## src/rtl/sram_bank_sim_pkg.sv

```systemverilog
// Shared types and helpers for the behavioural SRAM bank: FSM states,
// read-latency limits and the per-byte even-parity function.
package sram_bank_sim_pkg;

  typedef enum logic {
    CLEAR = 1'b0,
    RUN   = 1'b1
  } state_t;

  localparam int RD_LAT_MIN = 1;
  localparam int RD_LAT_MAX = 4;

  // Even parity: the stored bit makes the total count of ones even.
  function automatic logic byte_parity(input logic [7:0] b);
    return ^b;
  endfunction

endpackage

```

## src/rtl/sram_bank_sim_rd_pipe.sv

```systemverilog
// Read-return pipeline: RD_LAT stages of valid/data/perr. An asynchronous
// reset flushes everything in flight. The last data stage holds between strobes.
module sram_bank_sim_rd_pipe
  import sram_bank_sim_pkg::*;
#(
  parameter int DATA_W = 32,
  parameter int RD_LAT = 1
) (
  input  logic              clk,
  input  logic              reset,
  input  logic              req_vld,
  input  logic [DATA_W-1:0] req_data,
  input  logic              req_perr,
  output logic              rd_valid,
  output logic [DATA_W-1:0] dataout,
  output logic              rd_perr
);

  localparam int LAT = (RD_LAT < RD_LAT_MIN) ? RD_LAT_MIN :
                       (RD_LAT > RD_LAT_MAX) ? RD_LAT_MAX : RD_LAT;

  logic [LAT-1:0]             vld_pipe;
  logic [LAT-1:0]             perr_pipe;
  logic [LAT-1:0][DATA_W-1:0] data_pipe;

  // Data stages advance only behind a valid, so the output stage keeps the last word.
  always_ff @(posedge clk or posedge reset) begin
    if (reset) begin
      vld_pipe  <= '0;
      perr_pipe <= '0;
      data_pipe <= '0;
    end else begin
      vld_pipe[0]  <= req_vld;
      perr_pipe[0] <= req_perr & req_vld;
      if (req_vld) data_pipe[0] <= req_data;
      for (int i = 1; i < LAT; i++) begin
        vld_pipe[i]  <= vld_pipe[i-1];
        perr_pipe[i] <= perr_pipe[i-1];
        if (vld_pipe[i-1]) data_pipe[i] <= data_pipe[i-1];
      end
    end
  end

  assign rd_valid = vld_pipe[LAT-1];
  assign dataout  = data_pipe[LAT-1];
  assign rd_perr  = perr_pipe[LAT-1] & vld_pipe[LAT-1];

endmodule

```

## src/rtl/sram_bank_sim.sv

```systemverilog
// Behavioural SRAM bank: byte-enable writes, read-first collisions, RD_LAT read
// latency and a zero-fill clear after reset. Optional SRAM_BANK_SIM_PARITY_EN.
module sram_bank_sim
  import sram_bank_sim_pkg::*;
#(
  parameter int DATA_W = 32,
  parameter int DEPTH  = 128,
  parameter int RD_LAT = 1,
  parameter int ADDR_W = $clog2(DEPTH)
) (
  input  logic                clk,
  input  logic                reset,
  input  logic [ADDR_W-1:0]   addr_sel,
  input  logic [DATA_W/8-1:0] byte_sel,
  input  logic                read_enable,
  input  logic                write_enable,
  input  logic [DATA_W-1:0]   datain,
  input  logic                err_inject,
  output logic                ready,
  output logic [DATA_W-1:0]   dataout,
  output logic                rd_valid,
  output logic                rd_perr
);

  localparam int NB = DATA_W / 8;

  state_t            state_q, state_d;
  logic [ADDR_W-1:0] clr_cnt_q;
  logic              ready_q;
  logic              rd_acc, wr_acc;

  logic [DATA_W-1:0] mem [DEPTH];

  logic              vld_p0;
  logic [DATA_W-1:0] data_p0;
  logic              perr_p0;

  // Control: FSM, clear counter and registered ready.
  always_ff @(posedge clk or posedge reset) begin
    if (reset) begin
      state_q   <= CLEAR;
      clr_cnt_q <= '0;
      ready_q   <= 1'b0;
    end else begin
      state_q <= state_d;
      ready_q <= (state_q == RUN);
      if (state_q == CLEAR) clr_cnt_q <= clr_cnt_q + ADDR_W'(1);
    end
  end

  always_comb begin
    state_d = state_q;
    case (state_q)
      CLEAR:   if (clr_cnt_q == ADDR_W'(DEPTH - 1)) state_d = RUN;
      RUN:     state_d = RUN;
      default: state_d = CLEAR;
    endcase
  end

  assign ready  = ready_q;
  assign rd_acc = ready_q & read_enable;
  assign wr_acc = ready_q & write_enable;

  // Stage p0: array access. Nonblocking update makes a same-cycle read see old data.
  always_ff @(posedge clk) begin
    if (state_q == CLEAR) begin
      mem[clr_cnt_q] <= '0;
    end else if (wr_acc) begin
      for (int i = 0; i < NB; i++)
        if (byte_sel[i]) mem[addr_sel][8*i +: 8] <= datain[8*i +: 8];
    end
    if (rd_acc) data_p0 <= mem[addr_sel];
  end

  always_ff @(posedge clk or posedge reset) begin
    if (reset) vld_p0 <= 1'b0;
    else       vld_p0 <= rd_acc;
  end

`ifdef SRAM_BANK_SIM_PARITY_EN
  logic [NB-1:0] par_mem [DEPTH];

  function automatic logic [NB-1:0] word_parity(input logic [DATA_W-1:0] w);
    logic [NB-1:0] p;
    for (int i = 0; i < NB; i++) p[i] = byte_parity(w[8*i +: 8]);
    return p;
  endfunction

  always_ff @(posedge clk) begin
    if (state_q == CLEAR) begin
      par_mem[clr_cnt_q] <= '0;
    end else if (wr_acc) begin
      for (int i = 0; i < NB; i++)
        if (byte_sel[i]) par_mem[addr_sel][i] <= byte_parity(datain[8*i +: 8]) ^ err_inject;
    end
    if (rd_acc) perr_p0 <= |(par_mem[addr_sel] ^ word_parity(mem[addr_sel]));
  end
`else
  logic unused_err_inject;
  assign unused_err_inject = err_inject;
  assign perr_p0 = 1'b0;
`endif

  // Stages p1..pRD_LAT: return pipeline.
  sram_bank_sim_rd_pipe #(
    .DATA_W (DATA_W),
    .RD_LAT (RD_LAT)
  ) u_rd_pipe (
    .clk      (clk),
    .reset    (reset),
    .req_vld  (vld_p0),
    .req_data (data_p0),
    .req_perr (perr_p0),
    .rd_valid (rd_valid),
    .dataout  (dataout),
    .rd_perr  (rd_perr)
  );

endmodule

```

## config.mk

```make
export PLATFORM = ihp-sg13g2
export DESIGN_NAME = sram_bank_sim
export DESIGN_NICKNAME = d
export VERILOG_FILES = /design/src/rtl/sram_bank_sim_pkg.sv /design/src/rtl/sram_bank_sim_rd_pipe.sv /design/src/rtl/sram_bank_sim.sv
export SDC_FILE = /design/constraint.sdc
export NUM_CORES = 2
export LEC_CHECK = 0
export BUFFER_PORTS_ARGS = -buffer_cell sg13g2_buf_4
export CAP_MARGIN = 20
export CORE_MARGIN = 25
export CORE_UTILIZATION = 60
export CTS_BUF_LIST = sg13g2_buf_16
export CTS_CLUSTER_DIAMETER = 40
export CTS_CLUSTER_SIZE = 6
export DETAILED_ROUTE_END_ITERATION = 16
export GPL_TIMING_DRIVEN = 1
export PLACE_DENSITY = 0.87
export RECOVER_POWER = 100
export SETUP_SLACK_MARGIN = 0.15
export SLEW_MARGIN = 20
export SYNTH_ARGS = -nofsm -noshare
export SYNTH_HDL_FRONTEND = slang
export SYNTH_SLANG_ARGS = --single-unit
```

## constraint.sdc

```tcl
create_clock -name clk -period 3.9 [get_ports clk]
set_input_delay 0.78 -clock clk [delete_from_list [all_inputs] [get_ports clk]]
set_output_delay 0.78 -clock clk [all_outputs]
set_load 0.05 [all_outputs]
```

* Yosys cells after proc, flatten, opt, wreduce, memory -nomap -nowiden
Memory sizes are Yosys's and may differ from the RTL's. A register that Yosys moved wholly into a read port is not among the register bits. Cells that the tools add are included.
Cells by class: add/sub/neg operators 1, eq/ne operators 1, mux-type cells 22, bitwise gates (word level) 3, reductions and logical operators 1
Operators by type and width (count):
- $mux 32 | 1
- $reduce_or 32->1 | 1
- $mux 1 | 18
- $add 7x1->7 const B | 1
- $eq 7x7->1 const B | 1
- $mux 7 | 1
- $mux 4 | 1
- $and 1x1->1 | 2
- $pmux 1 s2 | 1
- $not 1->1 | 1
Storage, ports and cells: register bits 43, RAM bits 4096, input port bits 48, output and inout bits 35, logic and storage cells 35, memories 1
Memory list:
- mem | depth 128, bits a word 32, rd ports 1, clocked after Yosys merged registers in 1, write ports 1, line sram_bank_sim.sv:32 | logic [DATA_W-1:0] mem [DEPTH];

* Logic depth before layout (Yosys ltp)
depth in word-level cells 6, depth in mapped cells 15, gate-level depth less buffers 8

* Cells and area by module
Synthesis repeated with hierarchy kept, for this count alone.
Second synthesis, totals: cell total of the unflattened synthesis 12814, area total of the unflattened synthesis 374565.3 µm²
Modules (own cells, without submodules):
- sram_bank_sim | times used 1, cells an instance 12741, area an instance 372108.6 µm², seq. area each 202715.7 µm²
- sram_bank_sim_rd_pipe | times used 1, cells an instance 73, area an instance 2456.7 µm², seq. area each 1665.6 µm²

* Worst setup path after synthesis
No wires, ideal clock.
path kind input port to flip-flop, from input port byte_sel[2], to memory mem[83][15], library setup time 0.122 ns, arrival 2.068 ns, data required time 3.778 ns, path slack 1.710 ns, stages on the path 13, path buffers 6, cells stage by stage nor4_2 -> buf_8 -> or2_2 -> buf_16 -> mux2_1 -> buf_4 -> nor2_2 -> buf_8 -> buf_16 -> nand2_2 -> nor2_2 -> buf_8 -> mux2_1
Between the ends: cells in the longest elaborated chain, start to end 6, elaborated cells on any way between the ends 8, classes of those cells mux: 7; reduce/logical: 1
Ends and longest elaborated chain:
- start, declared | line sram_bank_sim.sv:14 | input logic [DATA_W/8-1:0] byte_sel,
- $mux 1 (*) | line sram_bank_sim.sv:70 | if (byte_sel[i]) mem[addr_sel][8*i +: 8] <= datain[8*i +: 8];
- $mux 1 (*) | line sram_bank_sim.sv:68 | end else if (wr_acc) begin
- $mux 1 (*) | line sram_bank_sim.sv:66 | if (state_q == CLEAR) begin
- $mux 1 (not written as such) (*) | line sram_bank_sim.sv:70
- $reduce_or 32->1 (no source line) (*)
- $mux 32 (no source line), or another cell as far along
- end, declared | line sram_bank_sim.sv:32
Every way passes the cells marked *; elsewhere a longest branch is shown, timed or not.

==> flow_summary.ini <==
[run_status]
status = complete, but fails checks
violations = max-fanout violations

[floorplan]
die_y_um = 832
core_area_um2 = 608000
num_rows = 206
initial_utilization_pct = 60.3
n_tap_cell = 0
dieArea_um2 = 692000
io_pins = 83
die_w_um = 832

[sta]
drv_fanout = 8
finalHoldViolCount = 0
fin_skew_ns = 0.0279
fmax_mhz = 265
setup_tns_ns = 0
setup_slack_ns = 0.123
fin_crit_sh_pct = 96.9
finalCriticalPeriod_ns = 3.78
setup_viol = 0
rsz0062_at_grt = false
finalMaxSlewViolations = 0
slew-limit-headroom_pct = 49.3
tightest_slew_ns = 1.27

[final_layout]
fin_cells = 21300
areaGrowthSynthToFinish_pct = 17.2
fin_util_pct = 70.7
drive_above_1_share_pct = 6.58
num-nets-final = 21000

[cts]
cts_resized = 0
root_buffer = buf_16
htreeDepth = 7
cts_sinks = 4171
cts_setup_buffers = 0
clock_path_buffers = 5
ctsHoldBuffers = 0
clock_latency_ns = 0.58
clkSlewWorstSetupHoldPaths_ns = 0.02
cts_tree = done
cts_buffers = 968

[place]
dp_cells = 20000
place_ws_ns = 0.144
io_buffers = 80
place_congestion = 0.558
dp_hpwl_um = 667000

[setup_path]
path_class = input pin to register
crit_fanout = 14
crit_top_cell = buf_1
r2r_setup_slack_ns = 0.25
critPathMaxStageDelay_ns = 0.60
start_kind = input pin
critPathSlowestCell = buf_1
cp-end-kind = register
crit_path_cell_trace = buf_1 > buf_1 > buf_1 > buf_8 > buf_1 > buf_1 > buf_1 > mux4_1 > o21ai_1 > a22oi_1 > nand4_1 > nand3_1
critPathRequiredTime_ns = 4.33
arrival_ns = 4.21

[global_routing]
grt_overflow = 0
antenna_found_initial = 10
grtUsageTotal_pct = 18.0
grt_max_degree = 17
grt_pass1_vias = 150000
grt_first_pass_wirelength_um = 1400000

[detailed_routing]
dr.pass1.iters = 6
drc = 0
routed-via-count = 157000
wl_per_cell_um = 47.3
routed_wl_um = 1010000
drt_iter0_drc = 17900
via_per_inst = 7.36
ant_nets = 0

[synth]
synth_area_um2 = 367000
synth.yosys.seq_area_share_pct = 55.7
synth.avg_cell_area_um2 = 23.6
synth.distinct_cells = 43
yosys_warnings = 1
ys_ff_latch = 4171
synthCells = 15500

[power]
ir_worst_vdd_mv = 11.5
powerDensity_nw_per_um2 = 265
power.total_uw = 114000
leakage_uw = 15.0

[hold_path]
hold_class = register to register

[run]
cap_violations = 0
==> worst max-delay path: cells and delay by family <==
kind / cells / cell delay, ns
AOI/OAI and AO/OA: 2 / 0.61
and+or+nand+nor: 2 / 0.23
muxes: 1 / 0.33
buffers and inverters: 7 / 2.24
==> cell usage after synthesis, drive strengths merged <==
library cell / number / area, um2
a21o: 15 / 191
a21oi: 106 / 978
a221oi: 81 / 1180
a22oi: 184 / 2000
and2: 91 / 826
and3: 2 / 25.4
and4: 3 / 43.5
buf: 1862 / 29800
dfrbpq: 4171 / 204000
inv: 17 / 96.2
mux2: 2299 / 41700
mux4: 981 / 37400
nand2: 2322 / 17200
nand2b: 282 / 2560
nand3: 322 / 2920
nand3b: 8 / 102
nand4: 41 / 446
nor2: 271 / 2400
nor2b: 41 / 376
nor3: 61 / 575
nor4: 37 / 425
o21ai: 2269 / 20600
or2: 29 / 265
or3: 3 / 38.1
or4: 4 / 58.1
tiehi: 1 / 7.26
tielo: 1 / 7.26
xnor2: 4 / 58.1
xor2: 3 / 43.5
==> sequential cells by signal, indices dropped and copies added, names as in the netlist <==
name	count
clr_cnt_q	7
data_p0	32
mem	4096
ready	1
state_q	1
u_rd_pipe.dataout	32
u_rd_pipe.rd_valid	1
vld_p0	1
==> cell families after synthesis <==
| logic type | count (synthesis) | synth area share [%] |
|---|---|---|
| flip-flops | 4171 | 55.7 |
| AO/OA/AOI/OAI | 2655 | 6.80 |
| buffers and inverters | 1879 | 8.16 |
| AND/OR/NAND/NOR | 3517 | 7.71 |
| XOR/XNOR | 7 | 0.0277 |
| multiplexers | 3280 | 21.6 |
| other | 2 | 0.00396 |
==> placed cells by master, fill, tap and decap left out, types with 3 or more instances in the layout <==
master,n
dfrbpq_1,4171
tiehi,4128
mux2_1,2298
nand2_1,2294
o21ai_1,2269
buf_1,2005
mux4_1,981
buf_16,971
nand3_1,322
nand2b_1,282
nor2_1,252
a22oi_1,184
inv_1,148
buf_2,141
a21oi_1,104
and2_1,91
buf_4,87
a221oi_1,81
inv_2,78
nor3_1,59
inv_4,50
nand4_1,41
nor2b_1,40
nor4_1,35
antennanp,33
or2_1,29
nand2_2,28
nor2_2,19
buf_8,16
a21o_1,15
nand3b_1,8
xnor2_1,4
or4_1,4
xor2_1,3
or3_1,3
and4_1,3
==> path summary, 6_finish.rpt <==
kind / from / cells past startpoint / endpoint
max: addr_sel[2] / 12 / data_p0[26]
min: mem[69][15] / 2 / mem[69][15]
max reg2reg: state_q / 11 / mem[22][15]
min reg2reg: mem[69][15] / 2 / mem[69][15]
max in group asynchronous: reset / 4 / u_rd_pipe.dataout[1]
min in group asynchronous: reset / 2 / vld_p0
==> final cells by class <==
| class | count | area (um2) |
|---|---|---|
| timing repair buffer | 2250 | 17500 |
| multi-input combinational | 9459 | 132000 |
| tie | 4129 | 30000 |
| clock buffer | 971 | 44000 |
| sequential | 4171 | 204000 |
| inverter | 17 | 96.2 |
| fill | 21800 | 178000 |
| clock inverter | 259 | 1820 |
| antenna | 33 | 180 |
==> per-layer routing <==
metal | up-vias | track usage, % | routed length [um]
Metal1 | 66600 | - | -
Metal5 | - | 0.642 | 14800
Metal4 | 929 | 5.45 | 145000
Metal3 | 13400 | 26.3 | 405000
Metal2 | 75800 | 41.4 | 442000
==> report_power, final <==
group	internal [uW]	switching, uW
sequential	58000	0
combinational	1290	1850
clock	36500	16400
total	95700	18300
==> stage by stage <==
step / cell area, um2 / hold slack, ns
after floorplan: 397000 / 0.191
after global placement: 385000 / 0.270
after detailed placement: 385000 / 0.274
after CTS: 431000 / 0.282
after global routing: 430000 / 0.289
final: 430000 / 0.280
No activity file was read; power rests on OpenSTA's default activity.
